## config.mk

```make
export PLATFORM = asap7
export DESIGN_NAME = fft_stage_sequencer
export DESIGN_NICKNAME = d
export VERILOG_FILES = /design/src/rtl/fft_stage_sequencer.sv
export SDC_FILE = /design/constraint.sdc
export NUM_CORES = 1
export LEC_CHECK = 0
export BUFFER_PORTS_ARGS = -buffer_cell BUFx2_ASAP7_75t_R
export CORE_MARGIN = 2.5
export CORE_UTILIZATION = 57
export CORNER = TC
export CTS_BUF_LIST = BUFx16f_ASAP7_75t_R
export DETAILED_ROUTE_END_ITERATION = 12
export PLACE_DENSITY_LB_ADDON = 0.25
export SLEW_MARGIN = 20
export SYNTH_ARGS = -nofsm -noshare
export SYNTH_HDL_FRONTEND = slang
export SYNTH_SLANG_ARGS = --single-unit
```

## constraint.sdc

```tcl
# times in ps, capacitances in fF
create_clock -name clk -period 430 [get_ports clk]
set_clock_uncertainty 5 [all_clocks]
set_input_delay 0 -clock clk [delete_from_list [all_inputs] [get_ports clk]]
set_output_delay 0 -clock clk [all_outputs]
set_load 0.5 [all_outputs]
```

## src/rtl/fft_stage_sequencer.sv

```systemverilog
// fft_stage_sequencer: issues radix-2 DIT in-place FFT butterfly descriptors stage by stage.
// Optional bit-reverse load phase enabled by defining FFT_SEQ_BITREV_LOAD_EN.
// Ports:
//   clk, rst                 clock, asynchronous active-high reset
//   start, n_pts, abort      control from CSR logic (n_pts = transform size N)
//   bf_valid/bf_ready        descriptor handshake: addr_a, addr_b, tw_k, tw_n, stage, last_in_stage
//   drain_done               writeback of issued butterflies complete (sampled in DRAIN)
//   busy, done, err          status; done/err are one-cycle pulses
//   load_valid/load_ready    bit-reverse load channel: load_addr, load_rev
module fft_stage_sequencer #(
    parameter int MAX_N       = 32,
    parameter int ADDR_WIDTH  = $clog2(MAX_N),
    parameter int STAGE_WIDTH = $clog2(ADDR_WIDTH + 1)
) (
    input  logic                   clk,
    input  logic                   rst,
    input  logic                   start,
    input  logic [ADDR_WIDTH:0]    n_pts,
    input  logic                   abort,
    output logic                   bf_valid,
    input  logic                   bf_ready,
    output logic [ADDR_WIDTH-1:0]  addr_a,
    output logic [ADDR_WIDTH-1:0]  addr_b,
    output logic [ADDR_WIDTH-1:0]  tw_k,
    output logic [ADDR_WIDTH:0]    tw_n,
    output logic [STAGE_WIDTH-1:0] stage,
    output logic                   last_in_stage,
    input  logic                   drain_done,
    output logic                   busy,
    output logic                   done,
    output logic                   err,
    output logic                   load_valid,
    input  logic                   load_ready,
    output logic [ADDR_WIDTH-1:0]  load_addr,
    output logic [ADDR_WIDTH-1:0]  load_rev
);
`ifdef FFT_SEQ_BITREV_LOAD_EN
    typedef enum logic [2:0] {IDLE, LOAD, RUN, DRAIN, DONE} state_t;
`else
    typedef enum logic [2:0] {IDLE, RUN, DRAIN, DONE} state_t;
`endif
    localparam logic [ADDR_WIDTH:0] ONE  = (ADDR_WIDTH + 1)'(1);
    localparam logic [ADDR_WIDTH:0] NMAX = (ADDR_WIDTH + 1)'(MAX_N);
    state_t                 state_q, state_d;
    logic [ADDR_WIDTH:0]    n_q, n_d, tn_q, tn_d;
    logic [STAGE_WIDTH-1:0] l_q, l_d, s_q, s_d, lg;
    logic [ADDR_WIDTH-1:0]  j_q, j_d, a_q, a_d, b_q, b_d, k_q, k_d, half_d, pos_d;
    logic                   bf_valid_q, bf_valid_d, last_q, last_d, done_q, done_d;
    logic                   err_q, err_d, busy_q, ok, upd;
`ifdef FFT_SEQ_BITREV_LOAD_EN
    logic                   ld_valid_q, ld_valid_d;
    logic [ADDR_WIDTH-1:0]  ld_addr_q, ld_addr_d, ld_rev_q, ld_rev_d, rev;
`endif
    always_comb begin
        state_d    = state_q;
        n_d        = n_q;
        l_d        = l_q;
        s_d        = s_q;
        j_d        = j_q;
        bf_valid_d = bf_valid_q;
        done_d     = 1'b0;
        err_d      = 1'b0;
`ifdef FFT_SEQ_BITREV_LOAD_EN
        ld_valid_d = ld_valid_q;
        ld_addr_d  = ld_addr_q;
        rev        = '0;
`endif
        lg = '0;
        for (int i = 0; i <= ADDR_WIDTH; i++) if (n_pts[i]) lg = STAGE_WIDTH'(i);
        ok = (|n_pts[ADDR_WIDTH:1]) && (n_pts <= NMAX) && ((n_pts & (n_pts - ONE)) == '0);
        case (state_q)
            IDLE: if (start) begin
                if (ok) begin
                    n_d = n_pts;
                    l_d = lg;
                    s_d = '0;
                    j_d = '0;
`ifdef FFT_SEQ_BITREV_LOAD_EN
                    state_d    = LOAD;
                    ld_valid_d = 1'b1;
                    ld_addr_d  = '0;
`else
                    state_d    = RUN;
                    bf_valid_d = 1'b1;
`endif
                end else err_d = 1'b1;
            end
`ifdef FFT_SEQ_BITREV_LOAD_EN
            LOAD: if (ld_valid_q && load_ready) begin
                if (ld_addr_q == ADDR_WIDTH'(n_q - ONE)) begin
                    state_d    = RUN;
                    ld_valid_d = 1'b0;
                    bf_valid_d = 1'b1;
                end else ld_addr_d = ld_addr_q + ADDR_WIDTH'(1);
            end
`endif
            RUN: if (bf_valid_q && bf_ready) begin
                if (last_q) begin
                    state_d    = DRAIN;
                    bf_valid_d = 1'b0;
                end else j_d = j_q + ADDR_WIDTH'(1);
            end
            DRAIN: if (drain_done) begin
                if (s_q == l_q - STAGE_WIDTH'(1)) begin
                    state_d = DONE;
                    done_d  = 1'b1;
                end else begin
                    state_d    = RUN;
                    s_d        = s_q + STAGE_WIDTH'(1);
                    j_d        = '0;
                    bf_valid_d = 1'b1;
                end
            end
            default: state_d = IDLE;
        endcase
        if (abort && state_q != IDLE) begin
            state_d    = IDLE;
            bf_valid_d = 1'b0;
            done_d     = 1'b0;
`ifdef FFT_SEQ_BITREV_LOAD_EN
            ld_valid_d = 1'b0;
`endif
        end
        // Descriptor registers are loaded from the next (s, j) only while RUN is
        // the next state, so they hold during stalls and keep reset values until used.
        upd    = state_d == RUN;
        half_d = ADDR_WIDTH'(1) << s_d;
        pos_d  = j_d & (half_d - ADDR_WIDTH'(1));
        a_d    = upd ? (((j_d >> s_d) << (s_d + STAGE_WIDTH'(1))) | pos_d) : a_q;
        b_d    = upd ? (a_d | half_d) : b_q;
        k_d    = upd ? pos_d : k_q;
        tn_d   = upd ? ((ADDR_WIDTH + 1)'(2) << s_d) : tn_q;
        last_d = upd && (j_d == ADDR_WIDTH'((n_d >> 1) - ONE));
`ifdef FFT_SEQ_BITREV_LOAD_EN
        // Reverse over the full width, then shift down so only L bits remain.
        for (int b = 0; b < ADDR_WIDTH; b++) rev[b] = ld_addr_d[ADDR_WIDTH-1-b];
        ld_rev_d = rev >> (STAGE_WIDTH'(ADDR_WIDTH) - l_d);
`endif
    end
    always_ff @(posedge clk or posedge rst) begin
        if (rst) begin
            state_q    <= IDLE;
            n_q        <= '0;
            l_q        <= '0;
            s_q        <= '0;
            j_q        <= '0;
            a_q        <= '0;
            b_q        <= '0;
            k_q        <= '0;
            tn_q       <= '0;
            bf_valid_q <= 1'b0;
            last_q     <= 1'b0;
            done_q     <= 1'b0;
            err_q      <= 1'b0;
            busy_q     <= 1'b0;
`ifdef FFT_SEQ_BITREV_LOAD_EN
            ld_valid_q <= 1'b0;
            ld_addr_q  <= '0;
            ld_rev_q   <= '0;
`endif
        end else begin
            state_q    <= state_d;
            n_q        <= n_d;
            l_q        <= l_d;
            s_q        <= s_d;
            j_q        <= j_d;
            a_q        <= a_d;
            b_q        <= b_d;
            k_q        <= k_d;
            tn_q       <= tn_d;
            bf_valid_q <= bf_valid_d;
            last_q     <= last_d;
            done_q     <= done_d;
            err_q      <= err_d;
            busy_q     <= state_d != IDLE;
`ifdef FFT_SEQ_BITREV_LOAD_EN
            ld_valid_q <= ld_valid_d;
            ld_addr_q  <= ld_addr_d;
            ld_rev_q   <= ld_rev_d;
`endif
        end
    end
    assign bf_valid      = bf_valid_q;
    assign addr_a        = a_q;
    assign addr_b        = b_q;
    assign tw_k          = k_q;
    assign tw_n          = tn_q;
    assign stage         = s_q;
    assign last_in_stage = last_q;
    assign busy          = busy_q;
    assign done          = done_q;
    assign err           = err_q;
`ifdef FFT_SEQ_BITREV_LOAD_EN
    assign load_valid = ld_valid_q;
    assign load_addr  = ld_addr_q;
    assign load_rev   = ld_rev_q;
`else
    logic unused_load_ready;
    assign unused_load_ready = load_ready;
    assign load_valid = 1'b0;
    assign load_addr  = '0;
    assign load_rev   = '0;
`endif
endmodule
```

==> results of run 1 <==
## path summary, 6_finish.rpt
path | from | endpoint | slack, ps | depth (start not counted)
max in group asynchronous | rst | n_q[4] | 299 | 3
worst max register to register | l_q[2] | addr_b[4] | 17 | 9
min in group asynchronous | rst | tw_n[2] | 8 | 2
worst min-delay path | n_pts[0] | err | 2 | 4
worst max-delay path | l_q[2] | addr_b[4] | 17 | 9
worst min register to register | tw_k[1] | tw_k[1] | 52 | 1
## per-stage QoR
step	std cells	util	power, mW	cell area, µm²	setup WS, ps
floorplan	343	-	0.267	42.4	24.8
global placement	429	0.682	0.298	45.9	27.0
detailed placement	429	0.682	0.301	45.9	22.7
CTS	444	0.716	0.431	48.3	19.4
global route	444	0.716	0.444	48.3	5.25
finish	444	0.716	0.428	48.3	16.9
## repair_timing
action / in CTS / in global routing
setup endpoints to repair: 0 / 0
hold buffers: 8 / 0
endpoints found under the hold margin: 7 / 0
## placed cells by master (no fill, tap or decap), types with 2 or more instances in the layout
cell type / instances
AND3x1: 19
NAND3x1: 5
OA31x2: 2
BUFx3: 10
XNOR2x1: 4
OR2x2: 4
AO21x1: 15
TIELOx1: 12
OR3x1: 9
OA211x2: 5
AND2x4: 2
AND2x2: 10
OAI21x1: 9
AOI22x1: 5
TIEHIx1: 43
DFFASRHQNx1: 43
AO32x1: 3
BUFx2: 47
INVx2: 3
OR5x1: 5
NAND2x1: 12
NOR3x1: 2
AND4x1: 6
AOI21x1: 13
AOI211x1: 3
INVx3: 2
AO21x2: 2
INVx4: 2
XNOR2x2: 3
OA21x2: 11
BUFx16f: 5
XOR2x2: 2
OR4x1: 3
INVx1: 46
NOR2x1: 5
## cell type report
type | instances | area, µm² | area share
inverters | 51 | 2.35 | 0.0486
tie cells | 55 | 2.41 | 0.0498
flip-flops and latches | 43 | 16.3 | 0.338
well taps | 60 | 1.75 | 0.0363
clock inverters | 2 | 0.160 | 0.00332
multi-input cells | 171 | 19.4 | 0.402
repair buffers | 57 | 4.30 | 0.0891
clock buffers | 5 | 1.60 | 0.0332
## registers in the layout, summed over array words and instances (netlist names)
| signal | cells |
|---|---|
| addr_b | 5 |
| last_in_stage | 1 |
| done | 1 |
| l_q | 3 |
| tw_k | 5 |
| j_q | 5 |
| addr_a | 5 |
| bf_valid | 1 |
| tw_n | 5 |
| state_q | 2 |
| busy | 1 |
| n_q | 5 |
| err | 1 |
| stage | 3 |
## where the power goes
part / internal [mW] / switching (mW)
Sequential: 0.135 / 0.0194
Clock: 0.0823 / 0.0470
Combinational: 0.0715 / 0.0726
## routing by layer
| metal | vias to the layer above | part of all wire | global-route usage |
|---|---|---|---|
| M6 | 0 | 0 | 0 |
| M4 | 35 | 0.12 | 0.0181 |
| M7 | - | 0 | 0 |
| M5 | 0 | 0.044 | 0.0198 |
| M1 | 1092 | - | - |
| M3 | 190 | 0.49 | 0.114 |
| M2 | 1504 | 0.34 | 0.124 |
## critical path, stage by stage (launching register included)
cell,delay [ps]
DFFASRHQNx1,72
XNOR2x1,40
OR5x1,54
AND4x2,25
AND3x1,22
OR3x2,44
AND2x4,30
OR3x1,35
OA211x2,43
AOI22x1,17
## kinds of logic (layout without fill, tap and decap cells)
kind of cell           after synthesis  count (layout)  synth area share
AO/OA/AOI/OAI                       73              73             0.218
buffers and inverters               74             115             0.106
flip-flops                          43              43             0.407
other                                2              55           0.00218
XOR/XNOR                            10              10            0.0419
AND/OR/NAND/NOR                     88              88             0.225
==> metrics, run 1 <==
Port Buf Inserts 39; largest net degree at the start of global routing 27; average routed wire per standard cell between 1.5 and 2 µm; M3 routed WL roughly 400 µm; flops & latches, synth 43; sequential area share after synthesis 0.407; Synth Instances 290; CP Data Arrival Time around 420 ps; Final setup viols 0; area share of the largest cell type after synthesis 0.407; vias per inst ~6.4; chip width between 10 and 15 µm; final period utilization 0.961; Post-CTS Setup Inserts 0; most frequent cell after synthesis INVx1; Hold Crit Class input port to flip-flop; Fmax ~2400 MHz; M2 WL ~280 µm; P&R area growth vs syn 20.5%; DRC 0; global-route wire length before repair 1.34 mm; antenna-violating nets left 0; Leak 36.2 nW; final hold vios 0; vias in the first global route 2627; nets@finish between 300 and 400; Worst VDD drop a little under 3 mV; core area ~67 µm²; max_cap viols 0; all-layer global routing usage 0.0568; Post-CTS Resized 0; most frequent cells after synthesis INVx1, DFFASRHQNx1, AND3x1, AO21x1, BUFx2; dominant cells by area after synthesis DFFASRHQNx1, INVx1, AND3x1; Clock Path Buffers 2; Yosys Warn Count 1; Inserted Clock Buffers 5; Final HPWL DP about 670 µm; Final Wtd Congestion 0.591; status completed; ANT cells 0; via count 2821; TritonCTS Sinks between 40 and 50; Setup Crit Path Kind flip-flop to flip-flop; CTS tree done; total die area about 180 µm²; Initial Utilization 0.594; Max FO, Critical Path 9; CP startpoint kind flip-flop; main flop type after synthesis DFFASRHQNx1; CTS clk-pin slew, worst paths 11 ps; async set-reset flop share out of synthesis 1.00; proportion of layout cells with a drive suffix above 1 0.307; latest clock arrival within the worst-skew pair roughly 41 ps; H-tree levels 2; unrepaired setup endpoints after global routing no; Synth area leader DFFASRHQNx1; die height 13.4 µm; # rows 30; final-report max-slew violation count 0; total grt overflow 0; number of I/O pins 53; Worst Tran Pin Value approximately 220 ps; Setup TNS 0 ps; hold_ws 1.61 ps; DRT iter0 DRCs about 110; Period minus WS final slightly above 400 ps; Setup crit end kind flip-flop; Filler Cells Inserted 340; mapped cell area between 40 and 50 µm²; Root Buffer BUFx16f; Worst EP required around 440 ps; slew margin rel. 0.325; wire length on M4 approximately 96 µm; final WL between 800 and 900 µm; Syn Area/Cell ~0.14 µm²; router iterations before antenna repair 4; Synth cell types 47; power density cells about 9000 nW/µm²
Note: power is estimated with default switching activity, not from simulation.
==> run 2: changes to the inputs <==
SKIP_CTS_REPAIR_TIMING = 1   (was not set)
clock period = 400 ps   (was 430 ps; I/O delays follow)
==> metrics, run 2 (synthesis results as in run 1) <==
H-tree levels 2; Setup crit end kind flip-flop; M2 WL about 300 µm; Final Wtd Congestion between 0.5 and 0.6; nets@finish 407; r2r worst-path depth 9; Worst Tran Pin Value around 200 ps; Period minus WS final roughly 390 ps; P&R area growth vs syn 22.8%; Placed Area approximately 47 µm²; CP endpoint addr_b[4]; CTS tree done; Hold Crit Class input port to flip-flop; worst r2r src l_q[2]; CTS clk-pin slew, worst paths roughly 11 ps; status completed; crit path from l_q[2]; switching power ~0.15 mW; Final HPWL DP between 600 and 700 µm; final WL approximately 840 µm; vias in the first global route ~2700; Fmax approximately 2600 MHz; latest clock arrival within the worst-skew pair 41 ps; chip width between 10 and 15 µm; wire length on M4 about 95 µm; proportion of layout cells with a drive suffix above 1 0.324; Initial Utilization 0.594; switching share of power 0.325; Setup Crit Path Kind flip-flop to flip-flop; Final setup viols 0; combinational power share 0.347; clock network power share 0.295; Max FO, Critical Path 9; Design Area, Final 49.1 µm²; Leak 38.1 nW; via count 2937; max_cap viols 0; global-route wire length before repair between 1 and 1.5 mm; Pint between 0.3 and 0.4 mW; Root Buffer BUFx16f; CP startpoint kind flip-flop; Worst EP required approximately 410 ps; unrepaired setup endpoints after global routing no; final worst-path setup slack about 13 ps; ANT cells 0; Flop pwr share 0.358; Inserted Clock Buffers 5; M3 routed WL between 400 and 500 µm; antenna-violating nets left 0; TritonCTS Sinks between 40 and 50; most frequent cells in the layout INVx1, BUFx2, DFFASRHQNx1, TIEHIx1, BUFx3; most common cell after layout, fill and taps aside INVx1; die height 13.4 µm; number of I/O pins 53; Tot Pwr 0.465 mW; Filler Cells Inserted around 360; core area 67.4 µm²; CP Data Arrival Time around 400 ps; Worst VDD drop 2.75 mV; total die area approximately 180 µm²; power density cells about 9500 nW/µm²; area of the multi-input gates ~19 µm²; r2r endpoint addr_b[4]; final-report max-slew violation count 0; largest net degree at the start of global routing 26; Placed Instances 440; # rows 30; final period utilization 0.969; router iterations before antenna repair 4; vias per inst 6.45; Port Buf Inserts 39; pre-CTS WS ~1.3 ps; DRT iter0 DRCs 66; setup slack, reg-to-reg 13 ps; slew margin rel. 0.362; DRC 0; Clock Path Buffers 2; FF+latch area 16.3 µm²; final hold vios 0; fin cells approximately 460; average routed wire per standard cell 1.84 µm; total grt overflow 0; all-layer global routing usage 0.0557
## run 2: power groups by stage
stage / Combinational, mW / Clock [mW] / Sequential [mW]
finish: 0.161 / 0.137 / 0.167
detailed placement: 0.161 / 0 / 0.168
global route: 0.171 / 0.142 / 0.169
global placement: 0.158 / 0 / 0.167
floorplan: 0.121 / 0 / 0.166
CTS: 0.162 / 0.138 / 0.167
## run 2: per-layer routing
| metal | global-route usage | vias up | share of wire |
|---|---|---|---|
| M1 | - | 1111 | - |
| M2 | 0.119 | 1603 | 0.36 |
| M3 | 0.111 | 191 | 0.49 |
| M4 | 0.0212 | 32 | 0.11 |
| M5 | 0.0187 | 0 | 0.038 |
| M6 | 0 | 0 | 0 |
| M7 | 0 | - | 0 |
## run 2: stage by stage
stage                     setup TNS [ps]  utilization  hold WS, ps
after floorplan                    -3.78            -        -9.54
after global placement                 0        0.696         15.1
after detailed placement               0        0.696         14.8
after CTS                              0        0.722        -28.8
after global routing                   0        0.730         2.32
final                                  0        0.730        0.364
## run 2: how the worst min path moves through the flow
stage / cells after the start / slack, ps / start / endpoint
floorplan: 1 / -10 / abort / state_q[1]
global placement: 2 / 15 / abort / state_q[1]
detailed placement: 2 / 15 / abort / state_q[1]
CTS: 2 / -29 / abort / state_q[1]
global route: 2 / 2 / n_pts[4] / n_q[4]
finish: 3 / 0.4 / n_pts[4] / l_q[0]
## run 2: worst max-delay path, cell delays in order, from the launching register on
cell and delay (ps):
DFFASRHQNx1 72, XNOR2x1 32, OR5x1 49, AND4x2 25, AND3x1 22, OR3x2 38
AND2x4 27, OR3x1 35, OA211x2 42, AOI22x1 16
## run 2: final cells by class
class,instances,share of cell area
inverter,51,0.0478
clock buffer,5,0.0326
tap,60,0.0356
multi-input combinational,171,0.395
tie,55,0.0489
clock inverter,3,0.00297
timing repair buffer,67,0.106
sequential,43,0.332
==> run 3: changes to the inputs <==
ABC_CLOCK_PERIOD_IN_PS = 400   (was not set)
CORE_MARGIN = not set   (was 2.5)
==> metrics, run 3 (synthesis results as in run 1) <==
Final HPWL DP between 600 and 700 µm; CP Data Arrival Time between 400 and 500 ps; power density cells between 9000 and 10000 nW/µm²; Port Buf Inserts 39; fin cells 452; Hold Crit Class input port to flip-flop; Inserted Clock Buffers 5; global-route wire length before repair about 1.2 mm; final worst-path setup slack between 10 and 15 ps; pre-CTS WS between 10 and 15 ps; ANT cells 0; router iterations before antenna repair 4; Clock Path Buffers 2; average routed wire per standard cell around 1.7 µm; Setup Crit Path Kind flip-flop to flip-flop; vias per inst 6.37; final period utilization 0.972; TritonCTS Sinks 43; via count between 2000 and 3000; Placed Area approximately 47 µm²; DRT iter0 DRCs 50; unrepaired setup endpoints after global routing no; Worst VDD drop 2.71 mV; DRC 0; Worst Tran Pin Value 205 ps; final hold vios 0; Setup crit end kind flip-flop; P&R area growth vs syn 22.2%; CTS tree done; FF+latch area about 16 µm²; Placed Instances 438; vias in the first global route around 2700; Design Area, Final approximately 50 µm²; area of the multi-input gates about 19 µm²; Period minus WS final approximately 400 ps; all-layer global routing usage 0.0883; hold_ws ~1.3 ps; final-report max-slew violation count 0; slew margin rel. 0.359; total die area approximately 110 µm²; Final Wtd Congestion 0.597; Fmax 2570 MHz; proportion of layout cells with a drive suffix above 1 0.321; Leak ~38 nW; status completed; chip width 10.4 µm; Worst EP required between 400 and 500 ps; number of I/O pins 53; most frequent cells in the layout INVx1, BUFx2, DFFASRHQNx1, TIEHIx1; setup slack, reg-to-reg 11 ps; Max FO, Critical Path 6; final WL 766 µm; Initial Utilization 0.594; Filler Cells Inserted roughly 350; CP startpoint kind flip-flop; latest clock arrival within the worst-skew pair between 40 and 50 ps; # rows 30; die height ~10 µm; core area ~67 µm²; largest net degree at the start of global routing 25; H-tree levels 2; Tot Pwr between 0.4 and 0.5 mW; nets@finish between 400 and 500; total grt overflow 0; antenna-violating nets left 0; Final setup viols 0; CTS clk-pin slew, worst paths around 11 ps; max_cap viols 0; Root Buffer BUFx16f
-- run 3: cell type report --
cell class | count | area share
tie | 55 | 0.0492
timing repair buffer | 65 | 0.103
sequential | 43 | 0.333
clock buffer | 5 | 0.0328
clock inverter | 2 | 0.00238
tap | 60 | 0.0358
multi-input combinational | 171 | 0.396
inverter | 51 | 0.0480
-- run 3: per-stage QoR --
step | util | setup TNS (ps)
final | 0.726 | 0
after CTS | 0.719 | 0
after detailed placement | 0.693 | 0
after global routing | 0.726 | 0
after floorplan | - | -3.78
after global placement | 0.693 | 0
-- run 3: layer usage --
| metal | part of all wire | wire, µm | vias up | GRT usage |
|---|---|---|---|---|
| M1 | - | - | 1108 | - |
| M7 | 0 | 0 | - | 0 |
| M2 | 0.35 | 268 | 1557 | 0.192 |
| M4 | 0.099 | 76 | 37 | 0.0249 |
| M5 | 0.046 | 35 | 0 | 0.0364 |
| M3 | 0.50 | 386 | 177 | 0.179 |
| M6 | 0 | 0 | 0 | 0 |
-- run 3: path summary, 6_finish.rpt --
check	from	end	cells after the start
worst min-delay path	n_pts[4]	l_q[0]	3
worst max register to register	l_q[2]	addr_b[3]	10
max in group asynchronous	rst	j_q[4]	3
worst max-delay path	l_q[2]	addr_b[3]	10
min in group asynchronous	rst	addr_b[1]	2
worst min register to register	tw_n[2]	tw_n[2]	1
-- run 3: where the power goes --
part,internal (mW),switching (mW),total (mW)
sequential,0.145,0.0210,0.166
clock,0.0875,0.0484,0.136
combinational,0.0807,0.0795,0.160
total,0.313,0.149,0.462
-- run 3: worst max-delay path: stages, from the launching register on --
cell	delay, ps
DFFASRHQNx1	71
XOR2x2	44
AND5x1	46
AO221x1	24
AO32x1	25
AO21x1	27
BUFx3	29
AND2x2	26
AND3x1	30
AO211x2	25
AO21x2	15
